File: src/rtl/uart_tx_pkg.sv
// Shared UART configuration: the one place the baud setting lives, plus the
// transmitter's state and data types.
package uart_tx_pkg;

    localparam int UartClkHz    = 20_000_000;
    localparam int UartBaudRate = 115_200;
    // Truncating division: 20 MHz / 115200 gives 173 cycles per bit.
    localparam int UartCmpVal   = UartClkHz / UartBaudRate;
    localparam int UartStopBits = 1;

    typedef enum logic [1:0] {
        Idle,
        Start,
        Data,
        Stop
    } UartStateT;

    typedef logic [7:0] UartDataT;

endpackage

File: src/rtl/uart_tx.sv
// Byte-serial 8N1/8N2 UART transmitter fed by a valid/ready stream; the line
// output is registered so the pin never glitches.
module uart_tx
    import uart_tx_pkg::*;
#(
    parameter int CmpVal   = UartCmpVal,
    parameter int StopBits = UartStopBits
) (
    input  logic     clk,
    input  logic     reset,
    input  UartDataT data_i,
    input  logic     valid_i,
    output logic     ready_o,
    output logic     tx_o,
    output logic     busy_o
);

    if (CmpVal < 2) begin : g_bad_cmpval
        $error("uart_tx: CmpVal must be >= 2");
    end
    if (StopBits != 1 && StopBits != 2) begin : g_bad_stopbits
        $error("uart_tx: StopBits must be 1 or 2");
    end

    localparam int               CntW     = $clog2(CmpVal);
    localparam logic [CntW-1:0]  CntMax   = CntW'(CmpVal - 1);
    localparam logic             StopLast = 1'(StopBits - 1);

    UartStateT       state_q, state_d;
    logic [CntW-1:0] cnt_q, cnt_d;
    UartDataT        shift_q, shift_d;
    logic [2:0]      bit_idx_q, bit_idx_d;
    logic            stop_cnt_q, stop_cnt_d;
    logic            tx_q, tx_d;
    logic            bit_end;

    assign ready_o = (state_q == Idle) && !reset;
    assign busy_o  = (state_q != Idle);
    assign tx_o    = tx_q;
    assign bit_end = (cnt_q == CntMax);

    always_comb begin
        state_d    = state_q;
        cnt_d      = cnt_q;
        shift_d    = shift_q;
        bit_idx_d  = bit_idx_q;
        stop_cnt_d = stop_cnt_q;
        tx_d       = 1'b1;

        if (state_q != Idle) begin
            cnt_d = bit_end ? '0 : cnt_q + 1'b1;
        end

        case (state_q)
            Idle: begin
                cnt_d = '0;
                if (valid_i && ready_o) begin
                    state_d    = Start;
                    shift_d    = data_i;
                    bit_idx_d  = 3'd0;
                    stop_cnt_d = 1'b0;
                end
            end
            Start: begin
                if (bit_end) begin
                    state_d   = Data;
                    bit_idx_d = 3'd0;
                end
            end
            Data: begin
                if (bit_end) begin
                    shift_d   = {1'b0, shift_q[7:1]};
                    bit_idx_d = bit_idx_q + 3'd1;
                    if (bit_idx_q == 3'd7) begin
                        state_d    = Stop;
                        stop_cnt_d = 1'b0;
                    end
                end
            end
            Stop: begin
                if (bit_end) begin
                    if (stop_cnt_q == StopLast) begin
                        state_d = Idle;
                    end else begin
                        stop_cnt_d = stop_cnt_q + 1'b1;
                    end
                end
            end
            default: state_d = Idle;
        endcase

        // Line level is decoded from the next state so it lands in tx_q on the
        // same edge as the state change.
        case (state_d)
            Start:   tx_d = 1'b0;
            Data:    tx_d = shift_d[0];
            default: tx_d = 1'b1;
        endcase
    end

    always_ff @(posedge clk) begin
        if (reset) begin
            state_q    <= Idle;
            cnt_q      <= '0;
            shift_q    <= '0;
            bit_idx_q  <= 3'd0;
            stop_cnt_q <= 1'b0;
            tx_q       <= 1'b1;
        end else begin
            state_q    <= state_d;
            cnt_q      <= cnt_d;
            shift_q    <= shift_d;
            bit_idx_q  <= bit_idx_d;
            stop_cnt_q <= stop_cnt_d;
            tx_q       <= tx_d;
        end
    end

endmodule

File: config.mk
export PLATFORM = asap7
export DESIGN_NAME = uart_tx
export DESIGN_NICKNAME = d
export VERILOG_FILES = /design/src/rtl/uart_tx_pkg.sv /design/src/rtl/uart_tx.sv
export SDC_FILE = /design/constraint.sdc
export NUM_CORES = 1
export LEC_CHECK = 0
export BUFFER_PORTS_ARGS = -buffer_cell BUFx2_ASAP7_75t_R
export CAP_MARGIN = 10
export CORE_MARGIN = 2.5
export CORE_UTILIZATION = 37
export CORNER = TC
export DETAILED_ROUTE_END_ITERATION = 6
export PLACE_DENSITY_LB_ADDON = 0.25
export SLEW_MARGIN = 20
export SYNTH_ARGS = -nofsm -noshare
export SYNTH_HDL_FRONTEND = slang
export SYNTH_SLANG_ARGS = --single-unit
File: constraint.sdc
# times in ps, capacitances in fF
create_clock -name clk -period 320 [get_ports clk]
set_clock_uncertainty 10 [all_clocks]
set_input_delay 16 -clock clk [delete_from_list [all_inputs] [get_ports clk]]
set_output_delay 16 -clock clk [all_outputs]
set_load 2 [all_outputs]
File: asap7_excerpts/config.mk
# Excerpt of asap7/config.mk
# A value set with ?= is a default, which the design's own settings replace.
export DONT_USE_CELLS          = *x1p*_ASAP7* *xp*_ASAP7*
export DONT_USE_CELLS          += SDF* ICG*
export IO_PLACER_H             ?= M4
export IO_PLACER_V             ?= M5
export MIN_ROUTING_LAYER       ?= M2
export MIN_CLK_ROUTING_LAYER   ?= M4
export MAX_ROUTING_LAYER       ?= M7
File: asap7_excerpts/tech.lef
# Excerpt of asap7/lef/asap7_tech_1x_201209.lef
LAYER M1
  TYPE ROUTING ;
  DIRECTION VERTICAL ;
  PITCH 0.036 ;
  WIDTH 0.018 ;
END M1
LAYER M2
  TYPE ROUTING ;
  DIRECTION HORIZONTAL ;
  WIDTH 0.018 ;
  PITCH 0.045 0.036 ;
END M2
LAYER M3
  TYPE ROUTING ;
  DIRECTION VERTICAL ;
  PITCH 0.036 ;
  WIDTH 0.018 ;
END M3
LAYER M4
  TYPE ROUTING ;
  DIRECTION HORIZONTAL ;
  PITCH 0.048 ;
  WIDTH 0.024 ;
END M4
LAYER M5
  TYPE ROUTING ;
  DIRECTION VERTICAL ;
  PITCH 0.048 ;
  WIDTH 0.024 ;
END M5
LAYER M6
  TYPE ROUTING ;
  DIRECTION HORIZONTAL ;
  PITCH 0.064 ;
  WIDTH 0.032 ;
END M6
LAYER M7
  TYPE ROUTING ;
  DIRECTION VERTICAL ;
  PITCH 0.064 ;
  WIDTH 0.032 ;
  TYPE ROUTING ;
  DIRECTION VERTICAL ;
END M7
# Excerpt of asap7/lef/asap7sc7p5t_28_R_1x_220121a.lef
SITE asap7sc7p5t
  CLASS CORE ;
  SIZE 0.054 BY 0.270 ;
END asap7sc7p5t
File: asap7_excerpts/setRC.tcl
# Excerpt of asap7/setRC.tcl
# Resistance in kohm and capacitance in fF, per um of wire. Final timing uses extracted values instead.
set_layer_rc -layer M2 -resistance 4.62311E-02 -capacitance 1.84542E-01
set_layer_rc -layer M3 -resistance 3.63251E-02 -capacitance 1.53955E-01
set_layer_rc -layer M4 -resistance 2.03083E-02 -capacitance 1.89434E-01
set_layer_rc -layer M5 -resistance 1.93005E-02 -capacitance 1.71593E-01
set_layer_rc -layer M6 -resistance 1.18619E-02 -capacitance 1.76146E-01
set_layer_rc -layer M7 -resistance 1.25311E-02 -capacitance 1.47030E-01
set_wire_rc -signal -resistance 3.23151E-02 -capacitance 1.73323E-01
set_wire_rc -clock -resistance 5.13971E-02 -capacitance 1.44549E-01
File: asap7_excerpts/cells.lib
/* An excerpt, not the whole library; the values are those that the flow read. It holds, for a
   selection of cell families, the type with the most total area after synthesis of the first run.
   Some cells of the worst setup path after synthesis of the first run are included. Delay tables
   are given for some arcs of that path. Of an arc's conditions, only those that set its delay on
   the path are kept. Units and nominal conditions, the same in each file, are given once.
   Everything else is left out. */
/* asap7/lib/NLDM/asap7sc7p5t_INVBUF_RVT_TT_nldm_220122.lib.gz */
library (asap7sc7p5t_INVBUF_RVT_TT_nldm_211120) {
  delay_model : table_lookup;
  capacitive_load_unit (1,ff);
  leakage_power_unit : "1pW";
  time_unit : "1ps";
  voltage_unit : "1V";
  nom_temperature : 25;
  nom_voltage : 0.7;
  operating_conditions (PVT_0P7V_25C) {
    process : 1;
    temperature : 25;
    voltage : 0.7;
  }
  cell (INVx1_ASAP7_75t_R) {
    area : 0.04374;
    leakage_power () {
      value : 51.1588;
    }
    pin (Y) {
      direction : output;
      function : "!A";
    }
    pin (A) {
      direction : input;
      capacitance : 0.619928;
      rise_capacitance : 0.619928;
      fall_capacitance : 0.619647;
    }
  }
}
/* asap7/lib/NLDM/asap7sc7p5t_OA_RVT_TT_nldm_211120.lib.gz */
library (asap7sc7p5t_OA_RVT_TT_nldm_211120) {
  lu_table_template (delay_template_7x7_x1) {
    variable_1 : input_net_transition;
    variable_2 : total_output_net_capacitance;
  }
  cell (OA31x2_ASAP7_75t_R) {
    area : 0.2187;
    pin (Y) {
      direction : output;
      function : "(A1 * B1) + (A2 * B1) + (A3 * B1)";
      timing () {
        related_pin : "B1";
        timing_sense : positive_unate;
        timing_type : combinational;
        when : "(A1 * !A2 * !A3)";
        cell_fall (delay_template_7x7_x1) {
          index_1 ("5, 10, 20, 40, 80, 160, 320");
          index_2 ("1.44, 2.88, 5.76, 11.52, 23.04, 46.08, 92.16");
          values ( \
            "26.5184, 30.6607, 37.0893, 47.7973, 67.172, 104.78, 179.658", \
            "28.1482, 32.2877, 38.7167, 49.4156, 68.7913, 106.415, 181.293", \
            "31.9345, 36.0596, 42.4927, 53.1991, 72.5896, 110.209, 185.09", \
            "39.3241, 43.4521, 49.8757, 60.4876, 79.8991, 117.528, 192.416", \
            "51.4608, 55.9116, 62.5853, 73.5494, 93.0383, 130.671, 205.549", \
            "68.6239, 73.6276, 81.0637, 92.6481, 112.58, 150.278, 225.16", \
            "92.5154, 98.2587, 106.697, 119.25, 140.024, 177.925, 252.845" \
          );
        }
      }
    }
    pin (A1) {
      direction : input;
      capacitance : 0.881756;
      rise_capacitance : 0.865563;
      fall_capacitance : 0.881756;
    }
    pin (A2) {
      direction : input;
      capacitance : 0.886317;
      rise_capacitance : 0.871746;
      fall_capacitance : 0.886317;
    }
    pin (A3) {
      direction : input;
      capacitance : 1.06364;
      rise_capacitance : 1.06364;
      fall_capacitance : 1.06217;
    }
    pin (B1) {
      direction : input;
      capacitance : 0.5018;
      rise_capacitance : 0.5018;
      fall_capacitance : 0.494049;
    }
  }
}
/* asap7/lib/NLDM/asap7sc7p5t_SEQ_RVT_TT_nldm_220123.lib */
library (asap7sc7p5t_SEQ_RVT_TT_nldm_220123) {
  cell (DFFHQNx1_ASAP7_75t_R) {
    area : 0.2916;
    leakage_power () {
      value : 229.737;
    }
    pin (QN) {
      direction : output;
      function : "IQN";
    }
    pin (CLK) {
      direction : input;
      capacitance : 0.474736;
      rise_capacitance : 0.474467;
      fall_capacitance : 0.474736;
    }
    pin (D) {
      direction : input;
      capacitance : 0.558822;
      rise_capacitance : 0.558822;
      fall_capacitance : 0.555706;
    }
    ff (IQN,IQNN) {
      clocked_on : "CLK";
      next_state : "!D";
    }
  }
}
/* asap7/lib/NLDM/asap7sc7p5t_SIMPLE_RVT_TT_nldm_211120.lib.gz */
library (asap7sc7p5t_SIMPLE_RVT_TT_nldm_211120) {
  lu_table_template (delay_template_7x7_x1) {
    variable_1 : input_net_transition;
    variable_2 : total_output_net_capacitance;
  }
  cell (AND3x1_ASAP7_75t_R) {
    area : 0.08748;
    leakage_power () {
      value : 100.76;
    }
    pin (Y) {
      direction : output;
      function : "(A * B * C)";
    }
    pin (A) {
      direction : input;
      capacitance : 0.589755;
      rise_capacitance : 0.589102;
      fall_capacitance : 0.589755;
    }
    pin (B) {
      direction : input;
      capacitance : 0.553015;
      rise_capacitance : 0.553015;
      fall_capacitance : 0.541101;
    }
    pin (C) {
      direction : input;
      capacitance : 0.55229;
      rise_capacitance : 0.55229;
      fall_capacitance : 0.539277;
    }
  }
  cell (OR4x1_ASAP7_75t_R) {
    area : 0.10206;
    pin (Y) {
      direction : output;
      function : "(A) + (B) + (C) + (D)";
      timing () {
        related_pin : "D";
        timing_sense : positive_unate;
        timing_type : combinational;
        cell_fall (delay_template_7x7_x1) {
          index_1 ("5, 10, 20, 40, 80, 160, 320");
          index_2 ("0.72, 1.44, 2.88, 5.76, 11.52, 23.04, 46.08");
          values ( \
            "36.674, 40.7448, 47.3437, 58.3922, 78.1093, 115.792, 190.54", \
            "37.6846, 41.7428, 48.3407, 59.393, 79.099, 116.809, 191.546", \
            "39.549, 43.6281, 50.2253, 61.2706, 80.98, 118.685, 193.412", \
            "42.9612, 47.0284, 53.5922, 64.6341, 84.3385, 122.039, 196.768", \
            "47.8582, 52.0525, 58.8766, 70.0989, 89.9795, 127.712, 202.461", \
            "54.7942, 59.236, 66.3184, 77.8726, 98.0583, 136.125, 210.858", \
            "65.7483, 70.5089, 78.165, 90.1969, 110.737, 148.931, 224.166" \
          );
        }
      }
    }
    pin (A) {
      direction : input;
      capacitance : 0.596175;
      rise_capacitance : 0.596175;
      fall_capacitance : 0.592498;
    }
    pin (B) {
      direction : input;
      capacitance : 0.551855;
      rise_capacitance : 0.541074;
      fall_capacitance : 0.551855;
    }
    pin (C) {
      direction : input;
      capacitance : 0.547777;
      rise_capacitance : 0.537029;
      fall_capacitance : 0.547777;
    }
    pin (D) {
      direction : input;
      capacitance : 0.567232;
      rise_capacitance : 0.554792;
      fall_capacitance : 0.567232;
    }
  }
}
* After elaboration in Yosys (flattened, before gate mapping)
Index checks and enable logic that the tools add are counted.
Operators by class: add/subtract/negate cells 3, multipliers 0, divide/modulo/power cells 0, order comparisons 0, equal/unequal tests 12, shift-type cells 0, mux-type cells 22, bitwise operators 0, reductions and logical operators 12
Operators by type and width (number):
- 8-bit two-way mux | 3
- 8-bit one-hot mux with 2 select lines | 1
- 2-bit two-way mux | 6
- 3-bit two-way mux | 3
- 3-bit one-hot mux with 3 select lines | 1
- 8-bit by 1-bit adder with 8-bit output, second input constant | 1
- 8-bit equality test, second input constant | 1
- 2-bit inequality test, second input constant | 4
- 2-bit one-hot mux with 4 select lines | 1
- 2-bit equality test, second input constant | 3
- 3-bit nonzero test | 2
- 1-bit two-way mux | 5
- 5-bit AND reduction | 1
- 2-bit by 1-bit equality test with 1-bit output, second input constant | 2
- 4-bit AND reduction | 1
- 2-bit nonzero test | 2
- 3-bit by 1-bit adder with 3-bit output, second input constant | 1
- 3-bit equality test, second input constant | 1
- 1-bit one-hot mux with 3 select lines | 1
- 3-bit AND reduction | 1
- 1-bit logical AND | 2
- 2-bit logical NOT | 1
- 2-bit by 1-bit inequality test with 1-bit output, second input constant | 1
- 1-bit one-hot mux with 2 select lines | 1
- other kinds (3) | 3
Word-level totals: bits in registers 23, bits in latches 0, RAM bits 0, bits in read-only memories 0, input bits 11, output and inout port bits 3, logic and storage cells 56, memories kept 0

* Depth between registers and ports, before layout
Gate-level depths: netlist of the first run.
depth after elaboration 7, gate-level depth with buffers 7, depth with buffers taken out 6

* Least setup slack after synthesis of the first run
Ideal clock, no wire load.
path type reg2reg, start point register state_q[0], end point register tx_q, in the netlist tx_o, setup time 6.2 ps, arrival time 256.9 ps, required time 303.8 ps, path slack 46.9 ps, cell stages (with the launch flop) 7, buffers on the path 0, period minus slack after synthesis 273.1 ps, path through DFFHQNx1 INVx2 OR4x1 OR4x1 OA211x2 OR3x1 OA31x2
On the way: cells in the longest elaborated chain, start to end 7, elaborated cells on any way between the ends 18, those cells by class eq/ne: 5; mux: 10; reduce/logical: 3
RTL lines:
- start, declared | RTL line uart_tx.sv:29 | UartStateT state_q, state_d;
- start signal, assigned | RTL line uart_tx.sv:103 | state_q <= Idle;
- start signal, assigned | RTL line uart_tx.sv:110 | state_q <= state_d;
- 2-bit logical NOT | RTL line uart_tx.sv:37, uart_tx.sv:54
- 1-bit logical AND | RTL line uart_tx.sv:37 | assign ready_o = (state_q == Idle) && !reset;
- 1-bit logical AND | RTL line uart_tx.sv:57 | if (valid_i && ready_o) begin
- 2-bit two-way mux | RTL line uart_tx.sv:57
- 2-bit one-hot mux with 4 select lines | RTL line uart_tx.sv:54 | case (state_q)
- 2-bit equality test or 2-bit by 1-bit equality test with 1-bit output (tied branches) | RTL line uart_tx.sv:94 | case (state_d)
- 1-bit one-hot mux with 2 select lines (*) | RTL line uart_tx.sv:94
- end signal, assigned | RTL line uart_tx.sv:115 | tx_q <= tx_d;
- end, declared | RTL line uart_tx.sv:34 | logic tx_q, tx_d;
Mark *: on every way between the ends. The rest lies on a longest branch, timed or not. The select of a mux whose other input is x is not followed. A chain may end at the register's enable or synchronous reset.

* Worst setup path in the final report of the first run
start point register state_q[1], end point register shift_q[7]
On the way: cells in the longest elaborated chain, start to end 5, elaborated cells on any way between the ends 9, those cells by class eq/ne: 3; mux: 1; reduce/logical: 5
RTL lines:
- 2-bit logical NOT | RTL line uart_tx.sv:37, uart_tx.sv:54
- 1-bit logical AND | RTL line uart_tx.sv:37
- 1-bit logical AND | RTL line uart_tx.sv:57
- 2-bit by 1-bit inequality test with 1-bit output (no source line)
- 3-bit AND reduction (no source line)
- end signal, assigned | RTL line uart_tx.sv:112 | shift_q <= shift_d;
- end, declared | RTL line uart_tx.sv:31 | UartDataT shift_q, shift_d;
Parallel ways exist; a longest one is shown, timed or not.

* Cells and area after synthesis of the first run, for the excerpt's cell types
Instances and area:
- DFFHQNx1 | number 22, area 6.415 um2
- AND3x1 | number 14, area 1.225 um2
- INVx1 | number 21, area 0.919 um2
- OR4x1 | number 4, area 0.408 um2
- OA31x2 | number 1, area 0.219 um2
- types not in the excerpt (24) | number 71, area 7.334 um2
- all cells | number 133, area 16.519 um2

* Worst setup path after synthesis of the first run, arc by arc
Ideal clock, no wire load.
Start of the path: path type reg2reg, launch clock arrival 0.0 ps
Arcs:
- DFFHQNx1 | pins CLK to QN, edge in and out rise to rise, input slew 0.0 ps, output load 6.35 fF, arc delay 73.7 ps
- INVx2 | pins A to Y, edge in and out rise to fall, input slew 65.7 ps, output load 1.12 fF, arc delay 13.8 ps
- OR4x1 | pins D to Y, edge in and out fall to fall, input slew 16.1 ps, output load 0.57 fF, arc delay 38.0 ps
- OR4x1 | pins D to Y, edge in and out fall to fall, input slew 13.3 ps, output load 0.39 fF, arc delay 36.4 ps
- OA211x2 | pins B to Y, edge in and out fall to fall, input slew 11.9 ps, output load 2.19 fF, arc delay 39.6 ps
- OR3x1 | pins C to Y, edge in and out fall to fall, input slew 18.2 ps, output load 0.49 fF, arc delay 29.6 ps
- OA31x2 | pins B1 to Y, edge in and out fall to fall, input slew 10.5 ps, output load 0.56 fF, arc delay 25.8 ps
At the end point: arrival time 256.9 ps, required time 303.8 ps, path slack 46.9 ps

==> results.toml, run 1 <==
[status]
status = "finished clean"

[cells_and_area]
drive_gt1_frac = 0.357
syn_to_final_growth_pct = 19.0
nNetsFinal = 169
num_antenna_cells = 0
fin_cells = 205
n_fill_cell = 211

[global_routing]
grt_pass1_wl_um = 490
grt_use_total = 0.0273
grt_pass1_vias = 1121
grt_max_degree = 15
globalRouteOverflowTotal = 0

[setup_path]
endpoint_kind = "flop"
timing.critical_path.mode_cell = "AND2x2"
worstPathCellList = "INVx1 > AND2x2 > OAI22x1 > AO32x1 > BUFx2 > AND2x2"
path_class = "flop to flop"
crit_path_start_kind = "flop"
critPathMaxStageDelay_ps = 89
cp.arrival_ps = 330
critPathRequiredTime_ps = 351
crit_slowest_cell = "DFFHQNx1"
reg2reg_depth = 6
critPathMaxFanout = 13

[timing]
slew_violations = 0
rsz0062_at_grt = "no"
max_freq_ghz = 3.34
fin_crit_sh = 0.936
slew_headroom = 0.660
fin_ws_ps = 20.5
worstMarginPinSlew_ps = 109
finalCriticalPeriod_ps = 300
hold_viol = 0
setup-tns-final_ps = 0
finalSetupViolCount = 0

[route]
antenna_left = 0
viasPerCell = 5.82
firstDrtPassIters = 4
routed_wl_um = 304
route.detailed.drc = 0
wl_per_cell_um = 1.48
drt-initial-drc-count = 28
vias = 1193

[power_and_ir_drop]
ir_drop_v = 0.00145
leakagePower_uw = 0.0164
pwr_density_cell_mw_per_mm2 = 7500

[logic_synthesis]
synthTopCellsByArea = "DFFHQNx1 (39%), AND3x1 (7.4%), INVx1 (5.6%)"
syn_inst = 133
synth.most_common_cell = "DFFHQNx1"
synth_nets = 144
syn_area_um2 = 16.5
synth_cell_types = 29
synth_top_area_cell = "DFFHQNx1"
yosysTopAreaCellShare = 0.388
ys_seq_area_frac = 0.388
synthArstFlopShare = 0
synth_ff_type = "DFFHQNx1"
ys_ff_latch = 22
avgSynthCellArea_um2 = 0.124
ys_warn_count = 1
synthTopCellsByCount = "DFFHQNx1 (22), INVx1 (21), AND3x1 (14)"

[clock_tree]
cts.sinks = 22
cts_resized = 0
clkSlewWorstSetupHoldPaths_ps = 36
clockBufferDepth = 2
root_buffer = "BUFx2"
cts_tree = "done"
cts_max_level = 1
cts_inserted_buffers = 3
worstSkewPairLatency_ps = 49

[floorplan]
dieArea_um2 = 136
initial_core_util = 0.384
die_h_um = 11.7
rows = 24
pin_count = 14
die_w_um = 11.7
core_um2 = 43.0

[worst_hold_path]
holdPathStages = 4
hp-class = "primary input to flop"

[place]
portBuffers = 13
post-dp-hpwl_um = 227
post-place-ws_ps = 33.7
dp.cells = 191
place_congestion = 0.487

[job]
drv_cap = 0
-- critical path: cells and delay by family, from the launching register on --
kind,cells,cell delay [ps]
and+or+nand+nor,2,50
buffers and inverters,2,43
AOI/OAI and AO/OA,2,98
DFF,1,89
-- flip-flops by register name (all words and copies together), names as in the netlist --
signal	flops
state_q	2
bit_idx_q	3
tx_o	1
cnt_q	8
shift_q	8
-- final cells by class --
class | count | area (um2) | area share
multi-input combinational | 83 | 8.65 | 0.440
sequential | 22 | 6.42 | 0.326
timing repair buffer | 24 | 1.76 | 0.0898
tap | 48 | 1.40 | 0.0712
inverter | 24 | 1.09 | 0.0556
clock buffer | 4 | 0.335 | 0.0171
-- through the flow --
| stage | cell area (um2) | power, uW | hold slack, ps | utilization |
|---|---|---|---|---|
| after floorplan | 16.5 | 104 | 3.41 | - |
| after global placement | 18.6 | 109 | 32.6 | 0.432 |
| after detailed placement | 18.6 | 109 | 33.0 | 0.432 |
| after CTS | 19.7 | 148 | 5.83 | 0.457 |
| after global routing | 19.7 | 152 | 4.78 | 0.457 |
| final | 19.7 | 147 | 6.67 | 0.457 |
-- what timing repair did --
item,4_1_cts,5_1_grt
setup buffers,0,0
hold buffers,10,0
endpoints found under the hold margin,8,0
-- report_power, final --
part / switching [uW] / total [uW] / internal, uW
sequential: 2.36 / 86.4 / 84.0
combinational: 9.78 / 20.8 / 11.0
clock: 24.8 / 40.2 / 15.4
total: 36.9 / 147 / 110
-- layout by cell type, fill, tap and decap left out, types with 3 or more instances in the layout --
cell type | Yosys | layout
AO221x1 | 6 | 6
AO32x1 | 3 | 3
OR2x2 | 3 | 3
NAND2x1 | 10 | 10
OR4x1 | 4 | 4
AND3x1 | 14 | 14
NOR2x1 | 5 | 5
INVx2 | 3 | 3
OR3x1 | 8 | 8
INVx1 | 21 | 21
DFFHQNx1 | 22 | 22
BUFx2 | 1 | 26
OA21x2 | 4 | 4
AND2x2 | 9 | 9
-- kinds of logic (layout without fill, tap and decap cells) --
| group | count (synthesis) | count (layout) | share of synthesized area |
|---|---|---|---|
| AOI/OAI and AO/OA | 20 | 20 | 0.153 |
| xor gates and xnor gates | 5 | 5 | 0.0494 |
| buffers and inverters | 28 | 52 | 0.0883 |
| DFF | 22 | 22 | 0.388 |
| and+or+nand+nor | 58 | 58 | 0.321 |
-- per-layer routing --
metal	vias up	wire length [um]	GRT usage
M1	493	-	-
M2	638	127	0.0590
M3	51	141	0.0510
M4	11	18	0.0126
M5	0	17	0.0102
M6	0	0	0
M7	-	0	0
-- path summary, 6_finish.rpt --
check	startpoint	endpoint	slack [ps]
hold reg to reg	shift_q[2]	shift_q[2]	55
setup reg to reg	state_q[1]	shift_q[7]	20
setup / recovery	state_q[1]	shift_q[7]	20
hold / removal	reset	state_q[0]	7
Power figures use the tool's default switching activity.
==> run 2, diff against run 1 <==
--- a/config.mk
+++ b/config.mk
@@ -11,7 +11,6 @@
 export CORE_UTILIZATION = 37
 export CORNER = TC
 export DETAILED_ROUTE_END_ITERATION = 6
-export PLACE_DENSITY_LB_ADDON = 0.25
 export SLEW_MARGIN = 20
 export SYNTH_ARGS = -nofsm -noshare
 export SYNTH_HDL_FRONTEND = slang
==> constraint.sdc (replaced) <==
# times in ps, capacitances in fF
create_clock -name clk -period 300 [get_ports clk]
set_clock_uncertainty 10 [all_clocks]
set_input_delay 15 -clock clk [delete_from_list [all_inputs] [get_ports clk]]
set_output_delay 15 -clock clk [all_outputs]
set_load 2 [all_outputs]
==> run 2 against run 1 <==
Compared with the run above: register-to-register slack got worse by 2 ps; critical path depth unchanged; clock power decreased by 9.2%; first-iteration DRC count increased by 110%; via count is 0.17% lower; power grew 2.5%; cell area grew 0.37%; non-clock buffer count is 2 higher; sequential share of layout area barely moved; maximum frequency is 6.4% higher; final cell count is 0.49% higher; clock-buffer cell count decreased by 1; critical endpoint is now shift_q[2].
==> results.toml, run 2 (synthesis gave the netlist of run 1 again) <==
[clock_tree]
cts_tree = "done"
root_buffer = "BUFx2"
clockBufferDepth = 2
cts_max_level = 1
clkSlewWorstSetupHoldPaths_ps = 37
cts.sinks = 22
worstSkewPairLatency_ps = 48
cts_inserted_buffers = 3
cts_setup_buffers = 0

[setup_path]
critPathMaxStageDelay_ps = 74
critPathRequiredTime_ps = 326
cp.arrival_ps = 308
reg2reg_depth = 6
endpoint_kind = "flop"
timing.rr.end = "shift_q[2]"
r2r_start = "cnt_q[3]"
worstPathCellList = "INVx1 > AND4x1 > AND2x2 > OAI22x1 > AO221x1 > AND3x1"
crit_slowest_cell = "DFFHQNx1"
path_class = "flop to flop"
critPathMaxFanout = 13
reg2reg_slack_ps = 19
crit_path_start_kind = "flop"

[timing]
max_freq_ghz = 3.55
setup-tns-final_ps = 0
slew_headroom = 0.667
fin_crit_sh = 0.938
slew_violations = 0
rsz0062_at_grt = "no"
finalCriticalPeriod_ps = 281
worstMarginPinSlew_ps = 106
finalSetupViolCount = 0
hold_viol = 0

[power_and_ir_drop]
switching_share = 0.258
ir_drop_v = 0.00153
pwr-share-seq = 0.608
p_switching_uw = 38.9
combPwrFrac = 0.151
pwr-share-clk = 0.241
pwr_density_cell_mw_per_mm2 = 7660
p_int_uw = 112
leakagePower_uw = 0.0167
finalPower_uw = 151

[cells_and_area]
syn_to_final_growth_pct = 19.4
final_common_cell = "BUFx2"
ff_latch_area_um2 = 6.43
top_regs = "cnt_q: 8 flops, shift_q: 8 flops, bit_idx_q: 3 flops"
nNetsFinal = 171
num_antenna_cells = 0
layout_common_cells = "BUFx2 (26), INVx1 (21), DFFHQNx1 (21), AND3x1 (14), NAND2x1 (10)"
multi_input_area_um2 = 8.65
n_fill_cell = 238
drive_gt1_frac = 0.367

[global_routing]
globalRouteOverflowTotal = 0
grt_pass1_vias = 1139
grt_use_total = 0.0286
grt_max_degree = 15
grt_pass1_wl_um = 518

[place]
place_congestion = 0.475
post-dp-hpwl_um = 234
portBuffers = 13

[floorplan]
initial_core_util = 0.384
dieArea_um2 = 136
core_um2 = 43.0
die_w_um = 11.7
rows = 24
die_h_um = 11.7
pin_count = 14

[worst_hold_path]
holdPathStages = 4
worstHoldEndpoint = "state_q[0]"
hp-class = "primary input to flop"
min_from = "reset"

[job]
drv_cap = 0

[route]
drt-initial-drc-count = 59
routed_wl_um = 307
wl_per_cell_um = 1.49
route.detailed.drc = 0
viasPerCell = 5.78
vias = 1191
firstDrtPassIters = 2
antenna_left = 0

[status]
status = "finished clean"
-- run 2: cell types whose count changed in the layout (fill, tap and decap cells not counted) --
cell      before  now
BUFx3          1    3
BUFx4f         1    0
DFFHQNx1      22   21
DFFHQNx2       0    1
-- run 2: worst max-delay path, delay by kind of cell, from the launching register on --
family / cells / cell delay (ps)
AND/OR/NAND/NOR: 3 / 77
buffers and inverters: 1 / 13
flip-flops: 1 / 74
AO/OA/AOI/OAI: 2 / 92
-- run 2: layout make-up --
cell class                 count  share of cell area
multi-input combinational     83               0.438
tap                           48              0.0710
sequential                    22               0.326
clock buffer                   3              0.0111
inverter                      24              0.0554
timing repair buffer          26              0.0983
-- run 2: per-layer routing --
layer  GRT usage  share of wire  up-vias  wire, um
M5        0.0144          0.059        0        18
M4       0.00941          0.059       13        18
M6             0              0        0         0
M7             0              0        -         0
M1             -              -      496         -
M3        0.0497           0.45       51       137
M2        0.0665           0.43      631       133
-- run 2: worst max path at each step --
stage	startpoint	end	slack, ps	cells after the start
after floorplan	state_q[0]	tx_o	27	6
after global placement	state_q[1]	shift_q[6]	20	5
after detailed placement	state_q[1]	shift_q[2]	13	5
after CTS	state_q[1]	shift_q[2]	14	5
after global routing	cnt_q[3]	shift_q[2]	8	6
final	cnt_q[3]	shift_q[2]	19	6
-- run 2: repair_timing --
| item | in CTS | in global routing |
|---|---|---|
| hold buffers | 10 | 0 |
| setup endpoints to repair | 0 | 1 |
| hold endpoints to repair | 8 | 0 |
| resized for setup | 0 | 1 |
-- run 2: through the flow --
stage | cell area (um2) | instances | hold WS (ps) | util | setup WS, ps
floorplan | 16.5 | 133 | 2.41 | - | 26.9
finish | 19.7 | 206 | 4.24 | 0.458 | 18.6
global route | 19.7 | 206 | 3.51 | 0.458 | 7.80
CTS | 19.7 | 206 | 3.71 | 0.458 | 14.2
global placement | 18.8 | 193 | 29.4 | 0.436 | 19.7
detailed placement | 18.8 | 193 | 30.7 | 0.436 | 13.1
-- run 2: power by group through the flow --
| stage | Clock, uW | Sequential, uW | Combinational [uW] |
|---|---|---|---|
| 6_report | 36.5 | 91.9 | 22.7 |
| 5_1_grt | 41.2 | 92.0 | 24.1 |
| 4_1_cts | 37.9 | 91.8 | 23.0 |
| 3_5_place_dp | 0 | 95.8 | 20.7 |
| 3_3_place_gp | 0 | 95.8 | 20.5 |
| 2_1_floorplan | 0 | 95.7 | 15.5 |
==> run 3, diff against run 2 <==
==> constraint.sdc (replaced) <==
# times in ps, capacitances in fF
create_clock -name clk -period 300 [get_ports clk]
set_clock_uncertainty 10 [all_clocks]
set_input_delay 60 -clock clk [delete_from_list [all_inputs] [get_ports clk]]
set_output_delay 60 -clock clk [all_outputs]
set_load 2 [all_outputs]
==> run 3 against run 2 <==
Compared with the run above: global-route usage down 0.11 points; first-iteration DRC count down 59%; power is 2.5% higher; sequential share of layout area up 1.4 points; cell area shrank 4.0%; register-to-register slack lost 2 ps.
==> results.toml, run 3 (synthesis gave the netlist of run 1 again) <==
[cells_and_area]
drive_gt1_frac = 0.320
design_area_um2 = 18.9
syn_to_final_growth_pct = 14.7
top_regs = "cnt_q: 8 flops, shift_q: 8 flops, bit_idx_q: 3 flops"
layout_common_cells = "INVx1 (21), DFFHQNx1 (21), BUFx2 (16), AND3x1 (14), NAND2x1 (10)"
nNetsFinal = 159
num_antenna_cells = 0

[floorplan]
core_um2 = 43.0
die_w_um = 11.7
pin_count = 14
dieArea_um2 = 136
die_h_um = 11.7
rows = 24
initial_core_util = 0.384

[setup_path]
crit_family = "simple AND/OR/NAND/NOR gates"
crit_cells = 6
timing.critical_path.mode_cell = "OR4x1"
critPathMaxStageDelay_ps = 88
endpoint_kind = "flop"
path_class = "flop to flop"
cp_num_buf_inv = 1
crit_path_start_kind = "flop"
crit_slowest_cell = "DFFHQNx1"
reg2reg_depth = 6
worstPathCellList = "INVx2 > OR4x1 > OR4x1 > OA211x2 > OR3x1 > OA31x2"
cp.arrival_ps = 326
critPathMaxFanout = 7
critPathRequiredTime_ps = 342

[place]
portBuffers = 13
post-place-ws_ps = 10.1
post-dp-hpwl_um = 229
place_congestion = 0.486
placed_cell_area_um2 = 18.6

[global_routing]
grt_pass1_wl_um = 482
grt_use_total = 0.0275
grt_max_degree = 15
grt_pass1_vias = 1057
globalRouteOverflowTotal = 0

[timing]
slew_violations = 0
whs_ps = 17.2
finalCriticalPeriod_ps = 284
finalSetupViolCount = 0
setup-tns-final_ps = 0
slew_headroom = 0.667
rsz0062_at_grt = "no"
worstMarginPinSlew_ps = 106
fin_crit_sh = 0.946
hold_viol = 0
fin_ws_ps = 16.3
max_freq_ghz = 3.52

[route]
drt-initial-drc-count = 24
firstDrtPassIters = 2
antenna_left = 0
vias = 1137
routed_wl_um = 296
viasPerCell = 5.83
wl_per_cell_um = 1.52
route.detailed.drc = 0

[power_and_ir_drop]
ir_drop_v = 0.00169
pwr_density_cell_mw_per_mm2 = 8180
leakagePower_uw = 0.0158
finalPower_uw = 155

[clock_tree]
cts_max_level = 1
clockBufferDepth = 2
worstSkewPairLatency_ps = 49
clkSlewWorstSetupHoldPaths_ps = 38
cts_inserted_buffers = 3
root_buffer = "BUFx2"
cts.sinks = 22
cts_tree = "done"
cts_setup_buffers = 0

[status]
status = "finished clean"

[worst_hold_path]
hp-class = "primary input to flop"
holdPathStages = 2

[job]
drv_cap = 0
[run 3: cell count changes in the layout (fill, tap and decap cells not counted)]
cell and change:
BUFx4f +1, BUFx2 -10, BUFx3 -2
[run 3: through the flow]
stage	util	instances
finish	0.440	195
global route	0.440	195
CTS	0.440	195
detailed placement	0.432	191
global placement	0.432	191
floorplan	-	133
[run 3: worst paths after layout]
kind	start	end	slack (ps)
worst max-delay path	state_q[0]	tx_o	16
worst min-delay path	reset	state_q[0]	17
worst max register to register	state_q[0]	tx_o	16
worst min register to register	shift_q[4]	shift_q[4]	54
[run 3: per-layer routing]
layer / share of wire / vias to the layer above / global-route usage / wire, um
M1: - / 473 / - / -
M2: 0.44 / 597 / 0.0632 / 131
M3: 0.42 / 54 / 0.0466 / 125
M4: 0.054 / 13 / 0.00882 / 16
M5: 0.074 / 0 / 0.0165 / 22
M6: 0 / 0 / 0 / 0
M7: 0 / - / 0 / 0
[run 3: final cells by class]
| class | instances | area, um2 |
|---|---|---|
| fill | 218 | 24.1 |
| multi-input combinational | 83 | 8.65 |
| sequential | 22 | 6.43 |
| tap | 48 | 1.40 |
| inverter | 24 | 1.09 |
| timing repair buffer | 14 | 1.04 |
| clock buffer | 4 | 0.335 |
[run 3: where the power goes]
group          switching, uW  internal (uW)
sequential              2.45           89.6
combinational           9.84           10.1
clock                   26.5           16.4
total                   38.8            116
[run 3: repair_timing]
| action | CTS | global route |
|---|---|---|
| endpoints found under the setup margin | 0 | 5 |
| hold buffers | 0 | 0 |
| resized for setup | 0 | 1 |
| endpoints found under the hold margin | 0 | 0 |
